===== config.mk =====
export PLATFORM = asap7
export DESIGN_NAME = result_uart_tx
export DESIGN_NICKNAME = d
export VERILOG_FILES = /design/src/rtl/result_uart_tx.sv
export SDC_FILE = /design/constraint.sdc
export NUM_CORES = 1
export LEC_CHECK = 0
export BUFFER_PORTS_ARGS = -buffer_cell BUFx2_ASAP7_75t_R
export CAP_MARGIN = 40
export CORE_MARGIN = 1.2
export CORE_UTILIZATION = 55
export CORNER = WC
export DETAILED_ROUTE_END_ITERATION = 7
export PLACE_DENSITY = 0.76
export SLEW_MARGIN = 10
export SYNTH_ARGS = -nofsm -noshare
export SYNTH_HDL_FRONTEND = slang
export SYNTH_SLANG_ARGS = --single-unit

===== constraint.sdc =====
# times in ps, capacitances in fF
create_clock -name clk -period 1020 [get_ports clk]
set_input_delay 204 -clock clk [delete_from_list [all_inputs] [get_ports clk]]
set_output_delay 204 -clock clk [all_outputs]
set_load 0.5 [all_outputs]

===== src/rtl/result_uart_tx.sv =====
// rtl/result_uart_tx.sv - ASCII hex result/overflow line sender on an 8N1 UART
//
// Sends the 16-bit dot-product result as four uppercase hex digits (MSB nibble
// first), then a flag byte ('!' on overflow, ' ' otherwise). The frame format is
// 8N1, LSB first, with no gap between the bytes of one message.
// Optional feature: define RESULT_TX_CRLF_EN to append CR LF (7 bytes per message).
//
// Ports:
//   clk    - system clock, rising edge
//   rst    - synchronous active-high reset
//   send   - transmit request; accepted only while busy=0
//   result - 16-bit value to report (snapshotted on acceptance)
//   oflow  - overflow flag to report (snapshotted on acceptance)
//   tx     - UART line, idles high (registered)
//   busy   - high while a message is in flight (registered)
//   done   - one-cycle pulse after the final stop bit (registered)
module result_uart_tx #(
  parameter int CLKS_PER_BIT = 868
) (
  input  logic        clk,
  input  logic        rst,
  input  logic        send,
  input  logic [15:0] result,
  input  logic        oflow,
  output logic        tx,
  output logic        busy,
  output logic        done
);

  typedef enum logic [2:0] {
    S_IDLE,
    S_START,
    S_DATA,
    S_STOP,
    S_DONE
  } state_t;

  localparam int BAUD_W = $clog2(CLKS_PER_BIT);
  localparam logic [BAUD_W-1:0] BAUD_LAST = BAUD_W'(CLKS_PER_BIT - 1);

`ifdef RESULT_TX_CRLF_EN
  localparam logic [2:0] LAST_BYTE = 3'd6;
`else
  localparam logic [2:0] LAST_BYTE = 3'd4;
`endif

  state_t            state, state_n;
  logic [BAUD_W-1:0] baud, baud_n;
  logic [2:0]        bit_idx, bit_n;
  logic [2:0]        byte_idx, byte_n;
  logic [7:0]        cur_byte, cur_n;
  logic [15:0]       res_q;
  logic              of_q;
  logic              accept;
  logic              baud_last;
  logic              tx_n, busy_n, done_n;

  function automatic logic [7:0] hex_ascii(input logic [3:0] n);
    // 'A' - 10 = 0x37
    return (n < 4'd10) ? (8'h30 + {4'h0, n}) : (8'h37 + {4'h0, n});
  endfunction

  function automatic logic [7:0] msg_byte(input logic [2:0] idx,
                                          input logic [15:0] r,
                                          input logic f);
    case (idx)
      3'd0:    return hex_ascii(r[15:12]);
      3'd1:    return hex_ascii(r[11:8]);
      3'd2:    return hex_ascii(r[7:4]);
      3'd3:    return hex_ascii(r[3:0]);
      3'd4:    return f ? 8'h21 : 8'h20;
`ifdef RESULT_TX_CRLF_EN
      3'd5:    return 8'h0D;
      3'd6:    return 8'h0A;
`endif
      default: return 8'h20;
    endcase
  endfunction

  // The DONE cycle reports busy=0, so a request there starts the next message
  // immediately and leaves exactly one idle-high cycle between frames.
  assign accept    = send && (state == S_IDLE || state == S_DONE);
  assign baud_last = (baud == BAUD_LAST);

  always_comb begin
    state_n = state;
    baud_n  = baud;
    bit_n   = bit_idx;
    byte_n  = byte_idx;
    cur_n   = cur_byte;
    case (state)
      S_IDLE, S_DONE: begin
        state_n = S_IDLE;
        if (accept) begin
          state_n = S_START;
          baud_n  = '0;
          bit_n   = 3'd0;
          byte_n  = 3'd0;
          cur_n   = msg_byte(3'd0, result, oflow);
        end
      end
      S_START: begin
        if (baud_last) begin
          baud_n  = '0;
          bit_n   = 3'd0;
          state_n = S_DATA;
        end else begin
          baud_n = baud + 1'b1;
        end
      end
      S_DATA: begin
        if (baud_last) begin
          baud_n = '0;
          if (bit_idx == 3'd7) begin
            state_n = S_STOP;
          end else begin
            bit_n = bit_idx + 3'd1;
          end
        end else begin
          baud_n = baud + 1'b1;
        end
      end
      S_STOP: begin
        if (baud_last) begin
          baud_n = '0;
          if (byte_idx == LAST_BYTE) begin
            state_n = S_DONE;
          end else begin
            byte_n  = byte_idx + 3'd1;
            cur_n   = msg_byte(byte_idx + 3'd1, res_q, of_q);
            state_n = S_START;
          end
        end else begin
          baud_n = baud + 1'b1;
        end
      end
      default: state_n = S_IDLE;
    endcase

    // Outputs are decoded from the next state so they are registered yet
    // change on the same edge as the state itself.
    tx_n   = 1'b1;
    busy_n = 1'b0;
    done_n = 1'b0;
    case (state_n)
      S_START: begin
        tx_n   = 1'b0;
        busy_n = 1'b1;
      end
      S_DATA: begin
        tx_n   = cur_n[bit_n];
        busy_n = 1'b1;
      end
      S_STOP:  busy_n = 1'b1;
      S_DONE:  done_n = 1'b1;
      default: ;
    endcase
  end

  always_ff @(posedge clk) begin
    if (rst) begin
      state    <= S_IDLE;
      baud     <= '0;
      bit_idx  <= 3'd0;
      byte_idx <= 3'd0;
      cur_byte <= 8'h00;
      res_q    <= 16'h0000;
      of_q     <= 1'b0;
      tx       <= 1'b1;
      busy     <= 1'b0;
      done     <= 1'b0;
    end else begin
      state    <= state_n;
      baud     <= baud_n;
      bit_idx  <= bit_n;
      byte_idx <= byte_n;
      cur_byte <= cur_n;
      tx       <= tx_n;
      busy     <= busy_n;
      done     <= done_n;
      if (accept) begin
        res_q <= result;
        of_q  <= oflow;
      end
    end
  end

endmodule


* Word-level counts from Yosys, hierarchy flattened
Cells that the tools add are included.
** Word-level totals
- Bits in registers :: 47
- Bits in latches :: 0
- Memory bits (writable) :: 0
- Bits in read-only memories :: 0
- Memories kept :: 0
** Operators by class
- Add/sub/neg operators :: 13
- Multiply operators :: 0
- Divide/modulo/power cells :: 0
- Order comparisons :: 6
- Eq/ne operators :: 18
- Shift-type cells :: 0
- Muxes and demuxes :: 35
- Bitwise gates (word level) :: 0
- Reduce and logical (&&, ||, !) cells :: 11
** Operators with widths (count)
- $add 6x4->7 const A :: 10
- $mux 3 :: 12
- $mux 7 :: 5
- $pmux 7 s5 :: 1
- $mux 8 :: 3
- $lt 4x4->1 const B :: 5
- $mux 10 :: 2
- $pmux 10 s2 :: 1
- $eq 3x2->1 const B :: 6
- $pmux 8 s2 :: 1
- $eq 3x3->1 const B :: 5
- $pmux 3 s4 :: 1
- $add 10x1->10 const B :: 1
- $eq 10x10->1 const B :: 1
- $eq 3x1->1 const B :: 3
- $pmux 3 s3 :: 1
- $add 3x1->3 const B :: 2
- $logic_not 3->1 :: 2
- $ne 2x2->1 const B :: 3
- $pmux 3 s2 :: 1
- $reduce_or 3->1 :: 2
- $mux 1 :: 5
- $lt 3x4->1 const B :: 1
- $reduce_and 4->1 :: 1
- other kinds (7) :: 8

* Longest topological paths before layout
Gate-level depths: netlist of the first run.
- Depth after elaboration :: 9
- Gate-level depth with buffers :: 9
- Mapped depth without buffers :: 8

* Least setup slack after synthesis of the first run
No wires, ideal clock.
- Kind :: input -> register
- Start :: in send
- End :: reg tx
- Arrival :: 489.5 ps
- Slack :: 502.0 ps
- Stages on the path :: 8
- Path buffers :: 1
- Cells stage by stage :: NAND2x1 > NAND3x1 > AO21x1 > AO32x1 > BUFx2 > AOI211x1 > AO211x2 > AO31x2
** On the way
- Word-level cells in the longest chain between the ends :: 6
** RTL lines
- from (decl) :: line 22 : input logic send,
- $logic_and 1x1->1 (*) :: line 82 : assign accept = send && (state == S_IDLE || state == S_DONE);
- $mux 3 or $mux 8 (tied branches) :: line 94 : if (accept) begin
- $pmux 3 s3 or $pmux 8 s2 (tied branches) :: line 91 : case (state)
- $bmux 1 s3 :: line 151 : tx_n = cur_n[bit_n];
- $mux 1 (implied by the code) :: line 151
- $pmux 1 s2 (*) :: line 145 : case (state_n)
- to (signal assigned) :: line 178 : tx <= tx_n;
- to (decl) :: line 25 : output logic tx,
Every way passes the cells marked *; elsewhere a longest branch is shown, timed or not. The select of a mux whose other input is x is not followed.
A chain may end at the register's enable or synchronous reset.

* Worst setup path in the final report of the first run
- Start :: reg state[1]
- End :: reg tx
** On the way
- Word-level cells in the longest chain between the ends :: 8
** RTL lines
- from (decl) :: line 47 : state_t state, state_n;
- from (signal assigned) :: line 173 : state <= state_n;
- $eq 3x3->1 or $logic_not 3->1 (tied branches) :: line 82, 91
- $logic_or 1x1->1 :: line 82
- $logic_and 1x1->1 :: line 82
- $mux 3 or $mux 8 (tied branches) :: line 94
- $pmux 3 s3 or $pmux 8 s2 (tied branches) :: line 91
- $bmux 1 s3 :: line 151
- $mux 1 (implied by the code) :: line 151
- $pmux 1 s2 (*) :: line 145
Marks and branches as above.

==> impl_table.tex, run 1 <==
\begin{tabular}{lr}
\hline
Metric & Value \\
\hline
\multicolumn{2}{l}{\textbf{Outcome}} \\
\quad Outcome & finished, final reports clean \\
\multicolumn{2}{l}{\textbf{CTS}} \\
\quad Buffer count from post-CTS setup fixing & 0 \\
\quad \# resized after CTS & 0 \\
\quad Clock buffer count from CTS & 5 \\
\quad Number of buffers inserted for hold repair after clock tree synthesis & 0 \\
\quad Clk buf depth & 2 \\
\quad Root buffer selected by CTS & BUFx2\_ASAP7\_75t\_R \\
\quad CTS tree & done \\
\quad Clock edge transition at the registers on the reported setup and hold paths & 66 ps \\
\quad H-tree depth & 2 \\
\quad Clock latency reported for the late side of the worst-skew pair & 85 ps \\
\quad Sinks on Clock Net & 46 \\
\multicolumn{2}{l}{\textbf{STA}} \\
\quad Share of the clock period used by the worst path & between 50\% and 60\% \\
\quad Tightest slew margin relative to the limit & roughly 18\% \\
\quad Final min period & roughly 590 ps \\
\quad Unrepaired setup endpoints after global routing & false \\
\quad Final number of hold-violating endpoints & 0 \\
\quad Setup violators final & 0 \\
\quad Number of max-slew violations in the final report & 0 \\
\quad Clock Skews & between 9 and 10 ps \\
\quad Tightest Pin Transition & between 200 and 300 ps \\
\quad Maximum frequency from static timing analysis & roughly 1700 MHz \\
\quad Total Neg Setup Slack & 0 ps \\
\multicolumn{2}{l}{\textbf{Detailed routing}} \\
\quad First DRT Iteration DRCs & between 100 and 150 \\
\quad Routed wirelength normalized by instance count & between 1.5 and 2 um \\
\quad Post-route antenna net violation count & 0 \\
\quad Routed wire length & approximately 760 um \\
\quad Vias post-DR & between 3,000 and 4,000 \\
\quad DRC violations left & 0 \\
\quad Vias per cell & 7.20 \\
\quad 1st-pass router iterations & 4 \\
\multicolumn{2}{l}{\textbf{Logic synthesis}} \\
\quad Share of async-settable or async-resettable flops after synthesis & 0\% \\
\quad Avg Synthesized Cell Area & between 0.1 and 0.15 um2 \\
\quad Library cell with the highest instance count after synthesis & DFFHQNx1\_ASAP7\_75t\_R \\
\quad Most numerous cell types in the synthesized netlist & DFFHQNx1\_ASAP7\_75t\_R (46), INVx1\_ASAP7\_75t\_R (35), OR3x1\_ASAP7\_75t\_R (27), BUFx2\_ASAP7\_75t\_R (26), AO21x1\_ASAP7\_75t\_R (24) \\
\quad Cell type with the largest total area after synthesis & DFFHQNx1\_ASAP7\_75t\_R \\
\quad Synth unique cells & 38 \\
\quad Synthesized cell area & 42.8 um2 \\
\quad Area fraction of the dominant cell type after synthesis & roughly a third \\
\quad Synth area leaders & DFFHQNx1\_ASAP7\_75t\_R (31\%), OA211x2\_ASAP7\_75t\_R (5.7\%), OR3x1\_ASAP7\_75t\_R (5.5\%) \\
\quad Gate count after technology mapping & between 300 and 400 \\
\quad Post-synth top flop & DFFHQNx1\_ASAP7\_75t\_R \\
\quad Fraction of the yosys area taken by sequential cells & approximately a third \\
\quad Number of warnings printed during yosys synthesis & 1 \\
\quad \#FFs+latches synth & 46 \\
\quad Nets in the synthesized netlist & $\sim$380 \\
\multicolumn{2}{l}{\textbf{Min path}} \\
\quad Number of stages on the worst hold path & 2 \\
\quad Min-Delay Path Class & reg2reg \\
\quad Hold Crit Start & cur\_byte[7] \\
\multicolumn{2}{l}{\textbf{Global routing}} \\
\quad Number of global-route vias before repair & a little under 3,000 \\
\quad Total routing usage reported by global routing & $\sim$7.5\% \\
\quad Routing usage on M4 & under 10\% \\
\quad First-pass GRT wire length & around 1300 um \\
\quad Global-route M3 utilization & 15.7\% \\
\quad Total gr overflow & 0 \\
\quad Most crowded layer after global routing & M2 \\
\quad Pin count of the biggest net entering global routing & 26 \\
\quad M2 track demand over resource in global routing & roughly 17\% \\
\multicolumn{2}{l}{\textbf{Floorplan}} \\
\quad Starting density of the core & 56.6\% \\
\quad Overall die area & approximately 130 um2 \\
\quad Site row count & 32 \\
\quad Floorplan die width & 11.2 um \\
\quad Die height & roughly 11 um \\
\quad Num ports & 23 \\
\quad Core footprint & approximately 76 um2 \\
\multicolumn{2}{l}{\textbf{Placed design}} \\
\quad Standard cell area after detailed placement & approximately 44 um2 \\
\quad Port Buffers & 22 \\
\quad Half-perimeter wire length after placement & between 500 and 600 um \\
\quad Final weighted congestion of routability-driven global placement & about 0.56 \\
\multicolumn{2}{l}{\textbf{Worst setup path}} \\
\quad Worst-path fanout max & 22 \\
\quad Critical R2R Capture & tx \\
\quad Data required, critical path & between 1000 and 1500 ps \\
\quad Worst Setup EP & tx \\
\quad Kind of end point of the critical path & register \\
\quad Critical path type & reg2reg \\
\quad Arr. time, crit path & between 600 and 700 ps \\
\quad Reg2reg path depth & 8 \\
\quad Critical path startpoint & state[1] \\
\quad Setup slack on the worst flop-to-flop path & 425 ps \\
\quad Startpoint of the worst-slack reg-to-reg timing path & state[1] \\
\quad Startpoint type of the worst setup path & register \\
\multicolumn{2}{l}{\textbf{Job}} \\
\quad Number of maximum-capacitance violations & 0 \\
\multicolumn{2}{l}{\textbf{Layout}} \\
\quad Final design area excluding fillers & roughly 45 um2 \\
\quad Area Growth Syn to Fin & 4.16\% \\
\quad Antenna diode instance count & 0 \\
\quad Fraction of layout instances using a drive strength above 1 & 34.6\% \\
\quad Count of nets after finishing & $\sim$380 \\
\multicolumn{2}{l}{\textbf{Pwr}} \\
\quad Static Leak & $\sim$520 nW \\
\quad Worst VDD drop & approximately 0.69 mV \\
\quad Areal power density over the cells & $\sim$1900 mW/mm2 \\
\hline
\end{tabular}
## cell usage in the layout (no fill, tap or decap), drive strengths merged
master   n
AO21    24
AOI221   2
OR4     11
AND2    16
AND3    14
NOR2    16
OR3     27
NOR3     2
AND5     2
AO211    1
INV     38
AO32     5
AOI211   2
NAND2   22
OA31     2
AOI21   11
XOR2     3
NAND3    2
OAI22    1
AND4     7
OR2     22
OAI21    3
XNOR2    5
AOI22    1
AO31     1
AO221    5
OA21    15
DFFHQN  46
BUF     29
OA211   21
## where the power goes
part           internal (mW)  leakage [nW]  switching, mW
sequential            0.0445           123        0.00178
clock                0.00606          8.72         0.0139
combinational        0.00915           389        0.00830
total                 0.0598           521         0.0239
## cells by family (layout without fill, tap and decap cells)
group,count (synthesis),in the layout,share of synthesized area [%]
AOI/OAI and AO/OA,94,94,25.7
buffers and inverters,66,67,9.37
xor gates and xnor gates,8,8,3.00
DFF,46,46,31.4
and+or+nand+nor,141,141,30.6
## critical path, cell delays in order (launching register included)
cell and delay [ps]:
DFFHQNx1_ASAP7_75t_R 120, AND2x2_ASAP7_75t_R 54, NAND2x1_ASAP7_75t_R 122, NAND3x1_ASAP7_75t_R 62, AO21x1_ASAP7_75t_R 49, AO32x1_ASAP7_75t_R 68
AOI211x1_ASAP7_75t_R 31, AO211x2_ASAP7_75t_R 44, AO31x2_ASAP7_75t_R 30
## metrics by stage
step	std cells	worst slack, ps	util, %	power (mW)	hold WS (ps)
finish	420	425	59.0	0.0842	91.3
global route	420	405	59.0	0.0870	91.6
CTS	420	431	59.0	0.0844	91.1
detailed placement	412	346	58.1	0.0659	92.4
global placement	412	355	58.1	0.0659	93.0
floorplan	355	502	-	0.0646	86.4
## state kept, by name, summed over array words and instances, names as in the netlist
| signal | flops |
|---|---|
| res_q | 16 |
| baud | 10 |
| cur_byte | 8 |
| bit_idx | 3 |
| byte_idx | 3 |
| state | 2 |
| busy | 1 |
| done | 1 |
| of_q | 1 |
| tx | 1 |
## layout make-up
class,instances,area [um2]
clock buffers,6,0.481
clock inverters,2,0.146
fillers,437,31.0
inverters,36,1.62
multi-input cells,243,25.4
flip-flops and latches,46,13.4
well taps,64,1.87
repair buffers,23,1.68
## metal layers
layer | routed length, um | part of all wire, %
M7 | 0 | 0
M6 | 0 | 0
M5 | 15 | 2.0
M4 | 65 | 8.5
M3 | 378 | 50
M2 | 302 | 40
## how the worst min path moves through the flow
stage,endpoint,slack [ps]
after floorplan,cur_byte[7],86
after global placement,cur_byte[7],93
after detailed placement,cur_byte[7],92
after CTS,cur_byte[7],91
after global routing,cur_byte[7],92
final,cur_byte[7],91
Power figures use the tool's default switching activity.
==> inputs of run 2 (changes only) <==
Settings changed: ABC_AREA from default to 1, PLACE_DENSITY 0.76 to 0.75.
Clock period 1020 ps to 580 ps, I/O delays scaled along.
==> impl_table.tex, run 2 <==
\begin{tabular}{lr}
\hline
Metric & Value \\
\hline
\multicolumn{2}{l}{\textbf{Layout}} \\
\quad Top flop regs & res\_q: 16 flops, baud: 10 flops, cur\_byte: 8 flops (unchanged) \\
\quad Filler Cell Count & 486 (was 437) \\
\quad Area Growth Syn to Fin & 5.98\% (was 4.16\%) \\
\quad Count of nets after finishing & 454 (was 375) \\
\quad Final design area excluding fillers & 50.6 um2 (was 44.6 um2) \\
\quad Number of flip-flops in the largest register & 16 (unchanged) \\
\quad Reg with most FFs & res\_q (unchanged) \\
\quad Most common cell after layout, fill and taps aside & INVx1\_ASAP7\_75t\_R (was DFFHQNx1\_ASAP7\_75t\_R) \\
\quad Antenna diode instance count & 0 (unchanged) \\
\quad Top library cells by usage in the layout, fill and taps aside & INVx1\_ASAP7\_75t\_R (61), NOR2x1\_ASAP7\_75t\_R (52), DFFHQNx1\_ASAP7\_75t\_R (46), NAND2x1\_ASAP7\_75t\_R (38), BUFx2\_ASAP7\_75t\_R (30) (was DFFHQNx1\_ASAP7\_75t\_R (46), INVx1\_ASAP7\_75t\_R (35), BUFx2\_ASAP7\_75t\_R (28), OR3x1\_ASAP7\_75t\_R (27), AO21x1\_ASAP7\_75t\_R (24)) \\
\quad Total area of multi-input combinational cells & 29.6 um2 (was 25.4 um2) \\
\quad Fraction of layout instances using a drive strength above 1 & 24.6\% (was 34.6\%) \\
\quad Area used by sequential logic in the layout & 13.4 um2 (unchanged) \\
\multicolumn{2}{l}{\textbf{Worst setup path}} \\
\quad Setup slack on the worst flop-to-flop path & 67 ps (was 425 ps) \\
\quad Cell at the slowest stage of the critical path & DFFHQNx1\_ASAP7\_75t\_R (was NAND2x1\_ASAP7\_75t\_R) \\
\quad Critical path type & reg2reg (unchanged) \\
\quad Arr. time, crit path & 578 ps (was 665 ps) \\
\quad Data required, critical path & 645 ps (was 1091 ps) \\
\quad Worst path most repeated cell & NOR2x1\_ASAP7\_75t\_R \\
\quad Cell-by-cell trace of the critical path & INVx2, NOR2x1, NAND3x1, NOR2x1, NOR2x1, AO21x1, INVx1, OR3x1, NAND2x1, AOI21x1, OAI21x1 (was AND2x2, NAND2x1, NAND3x1, AO21x1, AO32x1, AOI211x1, AO211x2, AO31x2) \\
\quad Worst-path fanout max & 5 (was 22) \\
\quad Kind of end point of the critical path & register (unchanged) \\
\quad Crit path largest cell delay & 118 ps (was 122 ps) \\
\quad Startpoint type of the worst setup path & register (unchanged) \\
\multicolumn{2}{l}{\textbf{Logic synthesis}} \\
\quad Fraction of the yosys area taken by sequential cells & 28.1\% (was 31.4\%) \\
\quad Gate count after technology mapping & 423 (was 355) \\
\quad Area fraction in compound gates after synthesis & 28.0\% (was 25.7\%) \\
\quad Most numerous cell types in the synthesized netlist & INVx1\_ASAP7\_75t\_R (61), NOR2x1\_ASAP7\_75t\_R (52), DFFHQNx1\_ASAP7\_75t\_R (46), NAND2x1\_ASAP7\_75t\_R (38) (was DFFHQNx1\_ASAP7\_75t\_R (46), INVx1\_ASAP7\_75t\_R (35), OR3x1\_ASAP7\_75t\_R (27), BUFx2\_ASAP7\_75t\_R (26), AO21x1\_ASAP7\_75t\_R (24)) \\
\quad Cell type with the largest total area after synthesis & DFFHQNx1\_ASAP7\_75t\_R (unchanged) \\
\quad Adder-cell share of the synthesized area & 0\% (unchanged) \\
\quad \#FFs+latches synth & 46 (unchanged) \\
\quad Share of async-settable or async-resettable flops after synthesis & 0\% (unchanged) \\
\quad Post-synth top flop & DFFHQNx1\_ASAP7\_75t\_R (unchanged) \\
\quad Parity-gate share of the synthesized area counting xor and xnor cells & 1.01\% (was 3.00\%) \\
\quad Combinational family with the most area after synthesis & simple AND/OR/NAND/NOR gates (unchanged) \\
\quad Area fraction of the dominant cell type after synthesis & 28.1\% (was 31.4\%) \\
\quad Synthesized cell area & 47.8 um2 (was 42.8 um2) \\
\quad Synth unique cells & 30 (was 38) \\
\quad Nets in the synthesized netlist & 443 (was 375) \\
\quad Library cell with the highest instance count after synthesis & INVx1\_ASAP7\_75t\_R (was DFFHQNx1\_ASAP7\_75t\_R) \\
\quad Number of warnings printed during yosys synthesis & 1 (unchanged) \\
\quad Synth area leaders & DFFHQNx1\_ASAP7\_75t\_R (28\%), NOR2x1\_ASAP7\_75t\_R (9.5\%), NAND2x1\_ASAP7\_75t\_R (7.0\%) (was DFFHQNx1\_ASAP7\_75t\_R (31\%), OA211x2\_ASAP7\_75t\_R (5.7\%), OR3x1\_ASAP7\_75t\_R (5.5\%)) \\
\quad Avg Synthesized Cell Area & 0.113 um2 (was 0.121 um2) \\
\quad Synthesized-area fraction occupied by and/or/nand/nor cells & 32.9\% (was 30.6\%) \\
\multicolumn{2}{l}{\textbf{Floorplan}} \\
\quad Site row count & 33 (was 32) \\
\quad Starting density of the core & 58.1\% (was 56.6\%) \\
\quad Core footprint & 82.3 um2 (was 75.6 um2) \\
\quad Floorplan die width & 11.7 um (was 11.2 um) \\
\quad Die height & 11.7 um (was 11.2 um) \\
\quad Num ports & 23 (unchanged) \\
\quad Overall die area & 137 um2 (was 126 um2) \\
\multicolumn{2}{l}{\textbf{STA}} \\
\quad Maximum frequency from static timing analysis & 1950 MHz (was 1680 MHz) \\
\quad Share of the clock period used by the worst path & 88.4\% (was 58.3\%) \\
\quad Number of max-slew violations in the final report & 0 (unchanged) \\
\quad Total Neg Setup Slack & 0 ps (unchanged) \\
\quad Clock Skews & 8.78 ps (was 9.47 ps) \\
\quad Tightest slew margin relative to the limit & 49.5\% (was 17.6\%) \\
\quad Final number of hold-violating endpoints & 0 (unchanged) \\
\quad Final min period & 513 ps (was 595 ps) \\
\quad Tightest Pin Transition & 162 ps (was 264 ps) \\
\quad Setup violators final & 0 (unchanged) \\
\quad Unrepaired setup endpoints after global routing & false (unchanged) \\
\multicolumn{2}{l}{\textbf{Pwr}} \\
\quad Worst VDD drop & 0.987 mV (was 0.688 mV) \\
\quad Static Leak & 596 nW (was 521 nW) \\
\quad Areal power density over the cells & 2980 mW/mm2 (was 1890 mW/mm2) \\
\multicolumn{2}{l}{\textbf{Detailed routing}} \\
\quad Vias per cell & 6.78 (was 7.20) \\
\quad Post-route antenna net violation count & 0 (unchanged) \\
\quad 1st-pass router iterations & 4 (unchanged) \\
\quad DRC violations left & 0 (unchanged) \\
\quad First DRT Iteration DRCs & 61 (was 101) \\
\quad Routed wirelength normalized by instance count & 1.73 um (was 1.81 um) \\
\quad Vias post-DR & 3,399 (was 3,022) \\
\quad Routed wire length & 868 um (was 762 um) \\
\multicolumn{2}{l}{\textbf{Job}} \\
\quad Number of maximum-capacitance violations & 0 (unchanged) \\
\multicolumn{2}{l}{\textbf{CTS}} \\
\quad Sinks on Clock Net & 46 (unchanged) \\
\quad CTS tree & done (unchanged) \\
\quad Clk buf depth & 2 (unchanged) \\
\quad Buffer count from post-CTS setup fixing & 0 (unchanged) \\
\quad Clock latency reported for the late side of the worst-skew pair & 87 ps (was 85 ps) \\
\quad H-tree depth & 2 (unchanged) \\
\quad \# resized after CTS & 0 (unchanged) \\
\quad Root buffer selected by CTS & BUFx2\_ASAP7\_75t\_R (unchanged) \\
\quad Clock buffer count from CTS & 5 (unchanged) \\
\quad Clock edge transition at the registers on the reported setup and hold paths & 70 ps (was 66 ps) \\
\quad Number of buffers inserted for hold repair after clock tree synthesis & 0 (unchanged) \\
\multicolumn{2}{l}{\textbf{Placed design}} \\
\quad Standard cell area after detailed placement & 50.0 um2 (was 43.9 um2) \\
\quad Final weighted congestion of routability-driven global placement & 0.586 (was 0.557) \\
\quad Half-perimeter wire length after placement & 695 um (was 567 um) \\
\quad Port Buffers & 22 (unchanged) \\
\multicolumn{2}{l}{\textbf{Global routing}} \\
\quad Number of global-route vias before repair & 3,124 (was 2,886) \\
\quad Total routing usage reported by global routing & 7.96\% (was 7.54\%) \\
\quad Most crowded layer after global routing & M2 (unchanged) \\
\quad Global-route M3 utilization & 15.4\% (was 15.7\%) \\
\quad Routing usage on M4 & 1.90\% (was 1.86\%) \\
\quad Total gr overflow & 0 (unchanged) \\
\quad First-pass GRT wire length & 1450 um (was 1260 um) \\
\quad Pin count of the biggest net entering global routing & 23 (was 26) \\
\quad M2 track demand over resource in global routing & 19.7\% (was 17.4\%) \\
\multicolumn{2}{l}{\textbf{Outcome}} \\
\quad Outcome & finished, final reports clean (unchanged) \\
\multicolumn{2}{l}{\textbf{Min path}} \\
\quad Min-Delay Path Class & in2reg (was reg2reg) \\
\hline
\end{tabular}
## run 2: logic make-up after synthesis
family | count (synthesis)
XOR/XNOR | 3
AO/OA/AOI/OAI | 122
AND/OR/NAND/NOR | 162
buffers and inverters | 90
flip-flops | 46
## run 2: cell type report
cell class | count | area share [%]
tap | 66 | 3.80
timing repair buffer | 26 | 3.89
sequential | 46 | 26.5
clock inverter | 2 | 0.288
inverter | 68 | 6.19
clock buffer | 6 | 0.950
multi-input combinational | 287 | 58.4
## run 2: per-layer routing
metal / share of wire (%) / wire, um / vias to the layer above
M2: 44 / 382 / 1863
M7: 0 / 0 / -
M6: 0 / 0 / 0
M4: 6.8 / 59 / 16
M1: - / - / 1392
M3: 47 / 412 / 128
M5: 1.4 / 12 / 0
## run 2: final timing paths
| check | endpoint | cells past startpoint | start |
|---|---|---|---|
| worst max-delay path | tx | 11 | baud[2] |
| worst min register to register | cur_byte[7] | 2 | cur_byte[7] |
| worst max register to register | tx | 11 | baud[2] |
| worst min-delay path | res_q[3] | 2 | result[3] |
## run 2: stage by stage
step           power, mW  std cells  worst slack, ps  hold WS [ps]  utilization, %
6_report           0.151        501             67.2          52.0            61.5
3_3_place_gp       0.117        493             70.4          96.8            60.8
3_5_place_dp       0.118        493             62.8          98.6            60.8
4_1_cts            0.151        501             69.8          52.2            61.5
5_1_grt            0.155        501             44.9          45.7            61.5
2_1_floorplan      0.113        423              119          93.9               -
## run 2: report_power, final
part           internal, mW  switching [mW]  total, mW
Clock                0.0107          0.0251     0.0358
Combinational        0.0147          0.0175     0.0326
Sequential           0.0781         0.00410     0.0823
Total                 0.103          0.0467      0.151
## run 2: worst max-delay path, delay by kind of cell (launching register included)
family | cells | cell delay (ps)
flops | 1 | 118
buf+inv | 2 | 56
compound gates | 3 | 73
simple gates | 6 | 244
